## config.mk

```make
export PLATFORM = asap7
export DESIGN_NAME = natalius_wb_master_flat
export DESIGN_NICKNAME = d
export VERILOG_FILES = /design/src/rtl/natalius_wb_pkg.sv /design/src/rtl/natalius_wb_master_if.sv /design/src/rtl/natalius_wb_timer.sv /design/src/rtl/natalius_wb_master.sv /design/src/flat_wrapper.sv
export SDC_FILE = /design/constraint.sdc
export NUM_CORES = 1
export LEC_CHECK = 0
export BUFFER_PORTS_ARGS = -buffer_cell BUFx2_ASAP7_75t_R
export CORE_MARGIN = 1
export CORE_UTILIZATION = 23
export CORNER = BC
export CTS_CLUSTER_SIZE = 20
export DETAILED_ROUTE_END_ITERATION = 6
export GPL_ROUTABILITY_DRIVEN = 0
export GPL_TIMING_DRIVEN = 0
export PLACE_DENSITY_LB_ADDON = 0.15
export SLEW_MARGIN = 20
export SYNTH_ARGS = -nofsm -noshare
export SYNTH_HDL_FRONTEND = slang
export SYNTH_SLANG_ARGS = --single-unit
```

## constraint.sdc

```tcl
# times in ps, capacitances in fF
create_clock -name clk -period 300 [get_ports clk]
set_input_delay 60 -clock clk [delete_from_list [all_inputs] [get_ports clk]]
set_output_delay 60 -clock clk [all_outputs]
set_load 0.5 [all_outputs]
```

## src/rtl/natalius_wb_pkg.sv

```systemverilog
// Shared types and defaults for the natalius Wishbone initiator.
// Latency: n/a (types, constants and a width helper only).
// Backpressure: n/a.
package natalius_wb_pkg;

    typedef enum logic [1:0] {
        IDLE = 2'd0,
        BUS  = 2'd1,
        RESP = 2'd2
    } state_t;

    localparam int AW_DEF      = 32;
    localparam int DW_DEF      = 32;
    localparam int TIMEOUT_DEF = 255;

    // One byte-select bit per data byte.
    function automatic int sel_width(input int dw);
        return dw / 8;
    endfunction

endpackage

```

## src/rtl/natalius_wb_master_if.sv

```systemverilog
// Command/response and Wishbone classic signal bundle for natalius_wb_master.
// Latency: n/a (wires only).
// Backpressure: cmd_valid/cmd_ready and rsp_valid/rsp_ready handshakes.
// Modports: master = initiator side (the design), slave = command source plus
// Wishbone target (loader, harness or testbench).
interface natalius_wb_master_if
    import natalius_wb_pkg::*;
#(
    parameter int AW = AW_DEF,
    parameter int DW = DW_DEF
);
    localparam int SW = sel_width(DW);

    logic          cmd_valid;
    logic          cmd_ready;
    logic          cmd_we;
    logic [SW-1:0] cmd_sel;
    logic [AW-1:0] cmd_addr;
    logic [DW-1:0] cmd_wdata;

    logic          rsp_valid;
    logic          rsp_ready;
    logic [DW-1:0] rsp_rdata;
    logic          rsp_err;

    logic          wbm_cyc_o;
    logic          wbm_stb_o;
    logic          wbm_we_o;
    logic [SW-1:0] wbm_sel_o;
    logic [AW-1:0] wbm_adr_o;
    logic [DW-1:0] wbm_dat_o;
    logic [DW-1:0] wbm_dat_i;
    logic          wbm_ack_i;
    logic          wbm_err_i;

    modport master (
        input  cmd_valid, cmd_we, cmd_sel, cmd_addr, cmd_wdata,
        output cmd_ready,
        output rsp_valid, rsp_rdata, rsp_err,
        input  rsp_ready,
        output wbm_cyc_o, wbm_stb_o, wbm_we_o, wbm_sel_o, wbm_adr_o, wbm_dat_o,
        input  wbm_dat_i, wbm_ack_i, wbm_err_i
    );

    modport slave (
        output cmd_valid, cmd_we, cmd_sel, cmd_addr, cmd_wdata,
        input  cmd_ready,
        input  rsp_valid, rsp_rdata, rsp_err,
        output rsp_ready,
        input  wbm_cyc_o, wbm_stb_o, wbm_we_o, wbm_sel_o, wbm_adr_o, wbm_dat_o,
        output wbm_dat_i, wbm_ack_i, wbm_err_i
    );

endinterface

```

## src/rtl/natalius_wb_timer.sv

```systemverilog
// Acknowledge-wait counter: clear/enable up-counter with terminal count at MAX-1.
// Latency: tc is combinational from the count register; count updates 1 cycle after en.
// Backpressure: none; the owner stops asserting en once tc is acted on.
// Ports: clk, rst (async active-high), clr, en, tc.
module natalius_wb_timer #(
    parameter int MAX = 255
) (
    input  logic clk,
    input  logic rst,
    input  logic clr,
    input  logic en,
    output logic tc
);
    localparam int TW = $clog2(MAX + 1);

    logic [TW-1:0] count;

    always_ff @(posedge clk or posedge rst) begin
        if (rst) begin
            count <= '0;
        end else if (clr) begin
            count <= '0;
        end else if (en) begin
            count <= count + TW'(1);
        end
    end

    // Fires on the MAX-th cycle of waiting, so the bus is held exactly MAX cycles.
    assign tc = (count == TW'(MAX - 1));

endmodule

```

## src/rtl/natalius_wb_master.sv

```systemverilog
// Wishbone classic single-transfer initiator driven by a command/response port.
// Latency: 2 cycles command-to-response minimum; one cyc=0 cycle between transfers.
// Backpressure: cmd_ready only in IDLE; response held until rsp_ready.
// Ports: clk, rst (async active-high), bus (natalius_wb_master_if.master).
// Build option: NATALIUS_WB_TIMEOUT_EN adds ack-wait timeout after TIMEOUT cycles.
module natalius_wb_master
    import natalius_wb_pkg::*;
#(
    parameter int AW      = AW_DEF,
    parameter int DW      = DW_DEF,
    parameter int TIMEOUT = TIMEOUT_DEF
) (
    input  logic                 clk,
    input  logic                 rst,
    natalius_wb_master_if.master bus
);
    localparam int SW = sel_width(DW);

    if (TIMEOUT < 1 || TIMEOUT > 65535) begin : g_bad_timeout
        $error("natalius_wb_master: TIMEOUT must be within 1..65535");
    end

    state_t        state, state_nxt;
    logic          accept, term, term_err, rsp_done;
    logic [DW-1:0] term_dat;

    logic          cyc_q, we_q, rsp_vld_q, rsp_err_q;
    logic [SW-1:0] sel_q;
    logic [AW-1:0] adr_q;
    logic [DW-1:0] dat_q, rsp_dat_q;

`ifdef NATALIUS_WB_TIMEOUT_EN
    logic timer_tc;

    natalius_wb_timer #(.MAX(TIMEOUT)) u_timer (
        .clk (clk),
        .rst (rst),
        .clr (accept),
        .en  ((state == BUS) && !term),
        .tc  (timer_tc)
    );
`endif

    always_ff @(posedge clk or posedge rst) begin
        if (rst) begin
            state <= IDLE;
        end else begin
            state <= state_nxt;
        end
    end

    always_comb begin
        state_nxt = state;
        accept    = 1'b0;
        term      = 1'b0;
        term_err  = 1'b0;
        term_dat  = '0;
        rsp_done  = 1'b0;
        case (state)
            IDLE: begin
                if (bus.cmd_valid) begin
                    accept    = 1'b1;
                    state_nxt = BUS;
                end
            end
            BUS: begin
                // err wins over a simultaneous ack
                if (bus.wbm_err_i) begin
                    term     = 1'b1;
                    term_err = 1'b1;
                end else if (bus.wbm_ack_i) begin
                    term     = 1'b1;
                    term_dat = we_q ? '0 : bus.wbm_dat_i;
`ifdef NATALIUS_WB_TIMEOUT_EN
                end else if (timer_tc) begin
                    term     = 1'b1;
                    term_err = 1'b1;
`endif
                end
                if (term) begin
                    state_nxt = RESP;
                end
            end
            RESP: begin
                if (bus.rsp_ready) begin
                    rsp_done  = 1'b1;
                    state_nxt = IDLE;
                end
            end
            default: state_nxt = IDLE;
        endcase
    end

    // All bus and response outputs are registered; the async reset drops
    // cyc/stb and any pending response immediately.
    always_ff @(posedge clk or posedge rst) begin
        if (rst) begin
            cyc_q     <= 1'b0;
            we_q      <= 1'b0;
            sel_q     <= '0;
            adr_q     <= '0;
            dat_q     <= '0;
            rsp_vld_q <= 1'b0;
            rsp_dat_q <= '0;
            rsp_err_q <= 1'b0;
        end else begin
            cyc_q     <= (state_nxt == BUS);
            rsp_vld_q <= (state_nxt == RESP);
            if (accept) begin
                we_q  <= bus.cmd_we;
                sel_q <= bus.cmd_sel;
                adr_q <= bus.cmd_addr;
                dat_q <= bus.cmd_wdata;
            end
            if (term) begin
                rsp_dat_q <= term_dat;
                rsp_err_q <= term_err;
            end else if (rsp_done) begin
                rsp_dat_q <= '0;
                rsp_err_q <= 1'b0;
            end
        end
    end

    assign bus.cmd_ready = (state == IDLE);
    assign bus.rsp_valid = rsp_vld_q;
    assign bus.rsp_rdata = rsp_dat_q;
    assign bus.rsp_err   = rsp_err_q;
    assign bus.wbm_cyc_o = cyc_q;
    assign bus.wbm_stb_o = cyc_q;
    assign bus.wbm_we_o  = we_q;
    assign bus.wbm_sel_o = sel_q;
    assign bus.wbm_adr_o = adr_q;
    assign bus.wbm_dat_o = dat_q;

endmodule

```

## src/flat_wrapper.sv

```systemverilog
// flat-port wrapper written by rule: the top's interface ports become plain ports
module natalius_wb_master_flat import natalius_wb_pkg::*;
#(
    parameter int AW      = AW_DEF,
    parameter int DW      = DW_DEF,
    parameter int TIMEOUT = TIMEOUT_DEF
)
  (clk, rst, bus_cmd_valid, bus_cmd_we, bus_cmd_sel, bus_cmd_addr, bus_cmd_wdata, bus_cmd_ready, bus_rsp_valid, bus_rsp_rdata, bus_rsp_err, bus_rsp_ready, bus_wbm_cyc_o, bus_wbm_stb_o, bus_wbm_we_o, bus_wbm_sel_o, bus_wbm_adr_o, bus_wbm_dat_o, bus_wbm_dat_i, bus_wbm_ack_i, bus_wbm_err_i);
  natalius_wb_master_if #(.AW(AW), .DW(DW)) bus_i ();
  input  logic clk;
  input  logic rst;
  input wire logic [$bits(bus_i.cmd_valid)-1:0] bus_cmd_valid;
  input wire logic [$bits(bus_i.cmd_we)-1:0] bus_cmd_we;
  input wire logic [$bits(bus_i.cmd_sel)-1:0] bus_cmd_sel;
  input wire logic [$bits(bus_i.cmd_addr)-1:0] bus_cmd_addr;
  input wire logic [$bits(bus_i.cmd_wdata)-1:0] bus_cmd_wdata;
  output wire logic [$bits(bus_i.cmd_ready)-1:0] bus_cmd_ready;
  output wire logic [$bits(bus_i.rsp_valid)-1:0] bus_rsp_valid;
  output wire logic [$bits(bus_i.rsp_rdata)-1:0] bus_rsp_rdata;
  output wire logic [$bits(bus_i.rsp_err)-1:0] bus_rsp_err;
  input wire logic [$bits(bus_i.rsp_ready)-1:0] bus_rsp_ready;
  output wire logic [$bits(bus_i.wbm_cyc_o)-1:0] bus_wbm_cyc_o;
  output wire logic [$bits(bus_i.wbm_stb_o)-1:0] bus_wbm_stb_o;
  output wire logic [$bits(bus_i.wbm_we_o)-1:0] bus_wbm_we_o;
  output wire logic [$bits(bus_i.wbm_sel_o)-1:0] bus_wbm_sel_o;
  output wire logic [$bits(bus_i.wbm_adr_o)-1:0] bus_wbm_adr_o;
  output wire logic [$bits(bus_i.wbm_dat_o)-1:0] bus_wbm_dat_o;
  input wire logic [$bits(bus_i.wbm_dat_i)-1:0] bus_wbm_dat_i;
  input wire logic [$bits(bus_i.wbm_ack_i)-1:0] bus_wbm_ack_i;
  input wire logic [$bits(bus_i.wbm_err_i)-1:0] bus_wbm_err_i;
  assign bus_i.cmd_valid = bus_cmd_valid;
  assign bus_i.cmd_we = bus_cmd_we;
  assign bus_i.cmd_sel = bus_cmd_sel;
  assign bus_i.cmd_addr = bus_cmd_addr;
  assign bus_i.cmd_wdata = bus_cmd_wdata;
  assign bus_cmd_ready = bus_i.cmd_ready;
  assign bus_rsp_valid = bus_i.rsp_valid;
  assign bus_rsp_rdata = bus_i.rsp_rdata;
  assign bus_rsp_err = bus_i.rsp_err;
  assign bus_i.rsp_ready = bus_rsp_ready;
  assign bus_wbm_cyc_o = bus_i.wbm_cyc_o;
  assign bus_wbm_stb_o = bus_i.wbm_stb_o;
  assign bus_wbm_we_o = bus_i.wbm_we_o;
  assign bus_wbm_sel_o = bus_i.wbm_sel_o;
  assign bus_wbm_adr_o = bus_i.wbm_adr_o;
  assign bus_wbm_dat_o = bus_i.wbm_dat_o;
  assign bus_i.wbm_dat_i = bus_wbm_dat_i;
  assign bus_i.wbm_ack_i = bus_wbm_ack_i;
  assign bus_i.wbm_err_i = bus_wbm_err_i;
  natalius_wb_master #(.AW(AW), .DW(DW), .TIMEOUT(TIMEOUT)) u_core (.clk(clk), .rst(rst), .bus(bus_i));
endmodule
```

==> results.py, run 1 <==
metrics = {
    "outcome": {
        "outcome": "finished, final reports clean",
    },
    "floorplan": {
        "die-width_um": 18.9,
        "fp-row-count": 62,
        "coreArea_sq_um": 282,
        "dieArea_sq_um": 357,
        "io_pins": 213,
        "initial_utilization_pct": 23.3,
        "die_y_um": 18.9,
    },
    "setup_path": {
        "path_cells": "AND2x4 -> BUFx2 -> BUFx2",
        "cp_top_family": "flip-flops",
        "critical_path_arrival_ps": 188,
        "cp_max_fo": 10,
        "critPathMaxStageDelay_ps": 63,
        "cp.buffers_inverters": 2,
        "crit_type": "reg -> out",
        "start_kind": "register",
        "crit_top_cell": "BUFx2",
        "required_ps": 240,
        "crit_slowest_cell": "DFFASRHQNx1",
        "crit_path_end_kind": "primary output",
    },
    "clocking": {
        "cts_hold_buf": 0,
        "cts_buffers": 9,
        "cts_num_sinks": 104,
        "ctsHtreeMaxLevel": 3,
        "cts-root-buf": "BUFx4",
        "cts_tree": "built",
        "postCtsResizedCells": 0,
        "cts_setup_buffers": 0,
        "cts_buffer_depth": 2,
        "clk_pin_slew_worst_paths_ps": 29,
        "clk_latency_ps": 52,
    },
    "grt": {
        "grt_max_degree": 39,
        "first_global_vias": 4988,
        "grt_pass1_wl_mm": 2.75,
        "grtUsageTotal_pct": 6.12,
        "grt_remaining_overflow": 0,
    },
    "sta": {
        "hold_viol_final": 0,
        "rsz0062_at_grt": "no",
        "fin_skew_ps": 5.03,
        "maxSlewViolCount": 0,
        "worst_slew_pin_slew_ps": 111,
        "max_slew_margin_pct": 65.4,
        "setup_viol": 0,
        "timing.final.crit_period_ps": 248,
        "setup_tns_ps": 0,
        "fmax_ghz": 4.03,
        "post-route-period-util_pct": 82.7,
    },
    "layout": {
        "layout-drive-gt1-share_pct": 48.5,
        "nets": 857,
        "n_antenna_cell": 0,
        "design_area_sq_um": 92.2,
        "area_delta_synth_final_pct": 40.3,
    },
    "power": {
        "p_leak_nw": 41.1,
        "fin_total_pwr_mw": 2.32,
        "power_density_mw_per_mm2": 25200,
        "vdd_drop_max_uv": 4740,
    },
    "place": {
        "placed_cell_area_sq_um": 89.9,
        "portBuffers": 211,
        "dp_hpwl_mm": 1.40,
    },
    "detailed_routing": {
        "top_layer": "M5",
        "initialDrtViolationCount": 90,
        "final_antenna_net_count": 0,
        "vias_per_cell": 5.70,
        "wl_m2_um": 735,
        "route.m3.wl_um": 753,
        "vias": 5011,
        "wl_per_cell_um": 2.05,
        "dr_wl_m4_um": 207,
        "drc": 0,
        "drt-total-wl_mm": 1.80,
        "dr.pass1.iters": 3,
    },
    "logic_synthesis": {
        "ys_seq_area_share_pct": 60.0,
        "synth_cells": 423,
        "synth-seq-cells": 104,
        "synthTopCellsByArea": "DFFASRHQNx1 (60%), OA21x2 (11%), AO21x1 (9.2%)",
        "syn_area_sq_um": 65.7,
        "yosys.area.top_type_share_pct": 60.0,
        "synth_top_area_cell": "DFFASRHQNx1",
        "ys.warnings.count": 1,
        "avgSynthCellArea_sq_um": 0.155,
        "yosysUniqueCellTypes": 22,
    },
    "job": {
        "cap_violations": 0,
    },
    "hold_path": {
        "hp-class": "in -> reg",
    },
}
==> Yosys cell counts (all sizes together) <==
cell       count
AND2           3
AND4           1
AO21          69
AO22          33
AO32           1
AOI21          1
AOI22          1
BUF           29
DFFASRHQN    104
INV          107
NAND2          2
OA21          69
OR2            1
OR3            1
TIEHI          1
==> per-layer routing <==
metal	GRT usage, %	up-vias
M3	10.5	301
M5	2.59	0
M7	0	-
M6	0	0
M4	3.73	112
M2	13.7	2700
M1	-	1898
==> power by group <==
group | total [mW] | internal (mW) | switching, mW
Sequential | 0.872 | 0.800 | 0.0720
Combinational | 1.12 | 0.623 | 0.498
Clock | 0.326 | 0.132 | 0.194
Total | 2.32 | 1.55 | 0.764
==> cell usage in the layout (no fill, tap or decap), types with 3 or more instances in the layout <==
cell type,count
OA21x2,69
AO22x1,3
AO21x1,69
BUFx2,235
INVx1,104
TIEHIx1,104
AO22x2,30
DFFASRHQNx1,104
BUFx4,9
BUFx6f,3
==> final cells by class <==
cell class,count,area (sq um)
tie cells,104,4.55
plain buffers,29,2.36
multi-input cells,182,19.1
flip-flops and latches,104,39.4
inverters,107,4.77
clock inverters,5,0.919
well taps,124,3.62
fillers,1421,190
repair buffers,213,16.0
clock buffers,11,1.39
==> flip-flops by register name, summed over array words and instances, names as in the netlist <==
register / cells
u_core.bus.wbm_dat_o: 32
u_core.bus.wbm_we_o: 1
u_core.bus.rsp_rdata: 32
u_core.bus.wbm_sel_o: 4
u_core.bus.rsp_err: 1
u_core.bus.rsp_valid: 1
u_core.bus.wbm_adr_o: 32
u_core.state: 1
==> worst reg2reg max path, stage delays in order, from the launching register on <==
cell         delay (ps)
DFFASRHQNx1          63
AND2x4               28
NAND2x2              20
BUFx3                24
BUFx3                22
OA21x2               21
==> metrics by stage <==
step	cells	setup WS, ps	hold WS, ps	utilization [%]
2_1_floorplan	526	48.7	45.1	-
3_3_place_gp	861	-29.9	45.9	31.6
3_5_place_dp	863	108	46.0	31.9
4_1_cts	879	48.5	16.2	32.7
5_1_grt	879	42.9	12.9	32.7
6_report	879	51.9	16.7	32.7
==> path summary, 6_finish.rpt <==
check,start,slack [ps],depth (start not counted),endpoint
min,bus_wbm_dat_i[28],17,2,u_core.bus.rsp_rdata[28]
max,u_core.state[0],52,3,bus_cmd_ready
max reg2reg,u_core.state[0],112,5,u_core.bus.wbm_adr_o[2]
min reg2reg,u_core.bus.rsp_rdata[3],46,2,u_core.bus.rsp_rdata[3]
min in group asynchronous,rst,18,2,u_core.bus.rsp_rdata[11]
max in group asynchronous,rst,205,3,u_core.bus.wbm_dat_o[0]
==> cells by family after synthesis <==
logic type | after synthesis | share of synthesized area (%)
buffers and inverters | 136 | 10.8
AND/OR/NAND/NOR | 8 | 1.38
flip-flops | 104 | 60.0
other | 1 | 0.0666
AO/OA/AOI/OAI | 174 | 27.7
Power figures use the tool's default switching activity.
==> inputs of run 2 (changes only) <==
- clock period: 300 -> 225 ps (I/O delays scaled with it)
==> run 2 against run 1 <==
  * Via count increased by 2.3%
  * Final area decreased by 0.68%
  * Worst hold slack got worse by 14 ps
  * Worst setup slack got worse by 40 ps
  * Clock skew decreased by 1.9 ps
  * First-iteration DRC count increased by 19%
  * Sequential share of layout area increased by 0.29 points
  * Register-to-register slack got worse by 65 ps
  * Total power increased by 31%
  * Count of clock-buffer cells in the layout increased by 1
  * Non-clock buffer count increased by 2
  * Critical path depth unchanged
==> results.py, run 2 (synthesized netlist as in run 1, its figures left out) <==
metrics = {
    "floorplan": {
        "fp-row-count": 62,
        "io_pins": 213,
        "coreArea_sq_um": 282,
        "die_y_um": 18.9,
        "dieArea_sq_um": 357,
        "die-width_um": 18.9,
        "initial_utilization_pct": 23.3,
    },
    "sta": {
        "rsz0062_at_grt": "no",
        "post-route-period-util_pct": 94.7,
        "fin_skew_ps": 3.10,
        "timing.hold.ws_ps": 3.05,
        "setup_tns_ps": 0,
        "max_slew_margin_pct": 63.0,
        "timing.final.crit_period_ps": 213,
        "worst_slew_pin_slew_ps": 118,
        "hold_viol_final": 0,
        "fmax_ghz": 4.69,
        "maxSlewViolCount": 0,
        "setup_viol": 0,
    },
    "grt": {
        "first_global_vias": 4976,
        "grtUsageTotal_pct": 6.23,
        "grt_pass1_wl_mm": 2.81,
        "grt_max_degree": 40,
        "grt_remaining_overflow": 0,
    },
    "clocking": {
        "cts_buffers": 9,
        "cts_num_sinks": 104,
        "cts_hold_buf": 0,
        "cts_setup_buffers": 2,
        "postCtsResizedCells": 0,
        "cts-root-buf": "BUFx4",
        "clk_latency_ps": 50,
        "ctsHtreeMaxLevel": 3,
        "cts_tree": "built",
        "cts_buffer_depth": 2,
        "clk_pin_slew_worst_paths_ps": 22,
    },
    "setup_path": {
        "cp_top_family": "flip-flops",
        "cp_max_fo": 10,
        "required_ps": 180,
        "critPathMaxStageDelay_ps": 50,
        "critical_path_arrival_ps": 168,
        "crit_type": "reg -> out",
        "cp.buffers_inverters": 2,
        "crit_path_end_kind": "primary output",
        "crit_top_cell": "BUFx2",
        "start_kind": "register",
        "path_depth": 3,
        "path_cells": "AND2x4 -> BUFx2 -> BUFx2",
        "rr_worst_depth": 6,
        "crit_slowest_cell": "DFFASRHQNx1",
    },
    "layout": {
        "n_antenna_cell": 0,
        "layout-drive-gt1-share_pct": 48.6,
        "nets": 859,
        "fillers": 1394,
        "most-common-layout-cells": "BUFx2 (238), INVx1 (104), DFFASRHQNx1 (104), TIEHIx1 (104)",
        "area_delta_synth_final_pct": 39.3,
        "final_common_cell": "BUFx2",
        "final_core_util_pct": 32.5,
    },
    "detailed_routing": {
        "drc": 0,
        "drt-total-wl_mm": 1.81,
        "route.m3.wl_um": 752,
        "dr.pass1.iters": 2,
        "vias": 5125,
        "dr_wl_m4_um": 211,
        "wl_per_cell_um": 2.06,
        "vias_per_cell": 5.82,
        "initialDrtViolationCount": 107,
        "wl_m2_um": 756,
        "final_antenna_net_count": 0,
    },
    "power": {
        "p_leak_nw": 40.9,
        "swShare_pct": 33.0,
        "vdd_drop_max_uv": 6150,
        "clockPowerShare_pct": 12.1,
        "p_comb_share_pct": 49.8,
        "intPower_mw": 2.03,
        "power_density_mw_per_mm2": 33100,
        "seqPwrFrac_pct": 38.1,
        "p_switching_mw": 1.00,
    },
    "outcome": {
        "outcome": "finished, final reports clean",
    },
    "place": {
        "dp_hpwl_mm": 1.41,
        "portBuffers": 211,
    },
    "job": {
        "cap_violations": 0,
    },
    "hold_path": {
        "hp-class": "in -> async",
    },
}
==> run 2: cell types whose count changed in the layout (fill, tap and decap cells not counted), sizes merged <==
cell / change
BUF: +3
CKINVDC: -2
INV: +1
==> run 2: layer usage <==
layer,up-vias,part of all wire (%),track usage [%]
M1,1902,-,-
M5,0,5.2,2.57
M2,2775,42,14.2
M3,338,41,10.7
M6,0,0,0
M4,110,12,3.56
M7,-,0,0
==> run 2: worst paths after layout <==
| path | slack [ps] | to | startpoint |
|---|---|---|---|
| setup / recovery | 12 | bus_cmd_ready | u_core.bus.rsp_valid |
| hold / removal | 3 | u_core.bus.rsp_rdata[3] | rst |
| setup reg to reg | 47 | u_core.bus.rsp_rdata[6] | u_core.state[0] |
| hold reg to reg | 46 | u_core.bus.rsp_rdata[4] | u_core.bus.rsp_rdata[4] |
| max in group asynchronous | 122 | u_core.bus.wbm_dat_o[14] | rst |
| min in group clk | 4 | u_core.bus.wbm_adr_o[6] | bus_cmd_addr[6] |
==> run 2: worst register-to-register path: stages (launching register included) <==
cell and delay, ps:
DFFASRHQNx1 47, BUFx3 21, INVx4 8, AND2x4 15
AND4x2 35, BUFx6f 20, AO22x2 20
==> run 2: per-stage QoR <==
step | total power, mW | area (sq um) | instances | worst slack [ps]
after floorplan | 2.18 | 70.2 | 526 | 60.1
after global placement | 2.69 | 89.2 | 861 | 36.9
after detailed placement | 2.70 | 89.9 | 863 | 37.7
after CTS | 3.07 | 91.5 | 881 | 7.91
after global routing | 3.17 | 91.5 | 881 | 2.14
final | 3.03 | 91.5 | 881 | 11.8
==> run 2: layout make-up <==
| class | count | area, sq um | share of cell area [%] |
|---|---|---|---|
| Sequential cell | 104 | 39.4 | 43.1 |
| Buffer | 29 | 2.36 | 2.58 |
| Timing Repair Buffer | 215 | 16.2 | 17.7 |
| Clock inverter | 4 | 0.365 | 0.398 |
| Tie cell | 104 | 4.55 | 4.97 |
| Clock buffer | 12 | 1.14 | 1.24 |
| Multi-Input combinational cell | 182 | 19.1 | 20.9 |
| Tap cell | 124 | 3.62 | 3.95 |
| Inverter | 107 | 4.77 | 5.21 |
==> run 2: power by group through the flow <==
stage | logic, mW | registers (mW) | clock network [mW]
6_report | 1.51 | 1.15 | 0.366
5_1_grt | 1.61 | 1.17 | 0.400
4_1_cts | 1.54 | 1.16 | 0.381
3_5_place_dp | 1.51 | 1.19 | 0
3_3_place_gp | 1.50 | 1.19 | 0
2_1_floorplan | 1.01 | 1.18 | 0
==> inputs of run 3 (changes only) <==
- CORE_UTILIZATION: 23 -> 45
==> run 3 against run 2 <==
  * Worst setup slack improved by 0.34 ps
  * Count of clock-buffer cells in the layout did not move
  * Die area fell by 44%
  * Register-to-register slack got worse by 12 ps
==> results.py, run 3 (synthesized netlist as in run 1, its figures left out) <==
metrics = {
    "outcome": {
        "outcome": "finished, final reports clean",
    },
    "power": {
        "p_leak_nw": 41.2,
        "vdd_drop_max_uv": 7080,
        "power_density_mw_per_mm2": 33700,
    },
    "grt": {
        "grtUsageTotal_pct": 9.46,
        "grt.busiest_layer": "M2",
        "grt_remaining_overflow": 0,
        "m3_usage_pct": 17.2,
        "grt_max_degree": 44,
        "m4_usage_pct": 4.03,
        "grt_use_m2_pct": 20.5,
        "first_global_vias": 4995,
        "grt_pass1_wl_mm": 2.38,
    },
    "detailed_routing": {
        "dr.pass1.iters": 3,
        "final_antenna_net_count": 0,
        "drc": 0,
        "vias_per_cell": 6.01,
        "wl_per_cell_um": 1.82,
        "drt-total-wl_mm": 1.54,
        "initialDrtViolationCount": 123,
        "vias": 5086,
    },
    "layout": {
        "regArea_sq_um": 39.4,
        "n_antenna_cell": 0,
        "multi_input_area_sq_um": 19.1,
        "layout-drive-gt1-share_pct": 48.7,
        "final_core_util_pct": 63.5,
        "design_area_sq_um": 90.8,
        "fillers": 794,
        "most-common-layout-cells": "BUFx2 (236), INVx1 (104), DFFASRHQNx1 (104), TIEHIx1 (104)",
        "area_delta_synth_final_pct": 38.3,
        "nets": 860,
        "final_common_cell": "BUFx2",
    },
    "floorplan": {
        "initial_utilization_pct": 45.9,
        "io_pins": 213,
        "dieArea_sq_um": 198,
        "fp-row-count": 44,
        "die_y_um": 14.1,
        "coreArea_sq_um": 143,
        "die-width_um": 14.1,
    },
    "setup_path": {
        "crit_path_start": "u_core.bus.rsp_valid",
        "crit_type": "reg -> out",
        "rr_worst_depth": 6,
        "start_kind": "register",
        "rr_endpoint": "u_core.bus.wbm_adr_o[1]",
        "cp_max_fo": 10,
        "crit_path_end_kind": "primary output",
        "regToRegStartpoint": "u_core.bus.rsp_valid",
        "ff2ff_setup_slack_ps": 35,
        "required_ps": 180,
        "critical_path_arrival_ps": 168,
    },
    "sta": {
        "worst_slew_pin_slew_ps": 75.8,
        "rsz0062_at_grt": "no",
        "final.setup.worst_slack_ps": 12.2,
        "fin_skew_ps": 3.00,
        "max_slew_margin_pct": 76.3,
        "post-route-period-util_pct": 94.6,
        "hold_viol_final": 0,
        "maxSlewViolCount": 0,
        "timing.final.crit_period_ps": 213,
        "fmax_ghz": 4.70,
        "setup_viol": 0,
        "setup_tns_ps": 0,
    },
    "place": {
        "portBuffers": 211,
        "placed_cell_area_sq_um": 88.8,
        "post-place-ws_ps": 44.9,
        "dp_hpwl_mm": 1.22,
    },
    "clocking": {
        "ctsHtreeMaxLevel": 3,
        "cts_buffer_depth": 2,
        "cts-root-buf": "BUFx4",
        "clk_latency_ps": 49,
        "cts_hold_buf": 0,
        "cts_tree": "built",
        "postCtsResizedCells": 0,
        "cts_buffers": 9,
        "cts_num_sinks": 104,
        "clk_pin_slew_worst_paths_ps": 20,
    },
    "job": {
        "cap_violations": 0,
    },
    "hold_path": {
        "hp-class": "in -> async",
    },
}
## run 3: where the power goes
part / total (mW) / leakage, nW / internal (mW) / switching (mW)
Sequential: 1.16 / 12.1 / 1.07 / 0.0882
Combinational: 1.50 / 27.8 / 0.843 / 0.661
Clock: 0.398 / 1.40 / 0.171 / 0.227
Total: 3.06 / 41.2 / 2.08 / 0.976
## run 3: how the worst max path moves through the flow
stage	to	slack, ps	cells after the start
finish	bus_cmd_ready	12	3
global route	bus_cmd_ready	6	3
CTS	bus_cmd_ready	1	3
detailed placement	u_core.bus.wbm_sel_o[0]	45	5
global placement	u_core.bus.wbm_adr_o[2]	45	5
floorplan	u_core.bus.wbm_adr_o[0]	60	5
## run 3: metrics by stage
stage	power, mW	cells	hold WS (ps)
2_1_floorplan	2.18	526	45.1
3_3_place_gp	2.65	825	45.8
3_5_place_dp	2.67	827	46.0
4_1_cts	3.07	844	4.64
5_1_grt	3.17	846	2.85
6_report	3.06	846	5.42
## run 3: area by class of cell
class                   count  area share, %
clock inverters             4          0.337
well taps                  88           2.82
multi-input cells         182           21.1
inverters                 107           5.25
clock buffers              12           1.60
repair buffers            216           17.9
flip-flops and latches    104           43.4
tie cells                 104           5.01
plain buffers              29           2.60
## run 3: critical path, cell delays in order, from the launching register on
cell and delay [ps]:
DFFASRHQNx1 56, AND2x4 22, BUFx2 22, BUFx2 18
## run 3: what timing repair did
action / CTS / global route
setup buffers: 1 / 2
pin swaps: 0 / 1
endpoints found under the setup margin: 1 / 1
## run 3: per-layer routing
metal	routed length [um]	part of all wire (%)
M4	183	12
M2	548	36
M5	134	8.7
M3	671	44
M7	0	0
M6	0	0
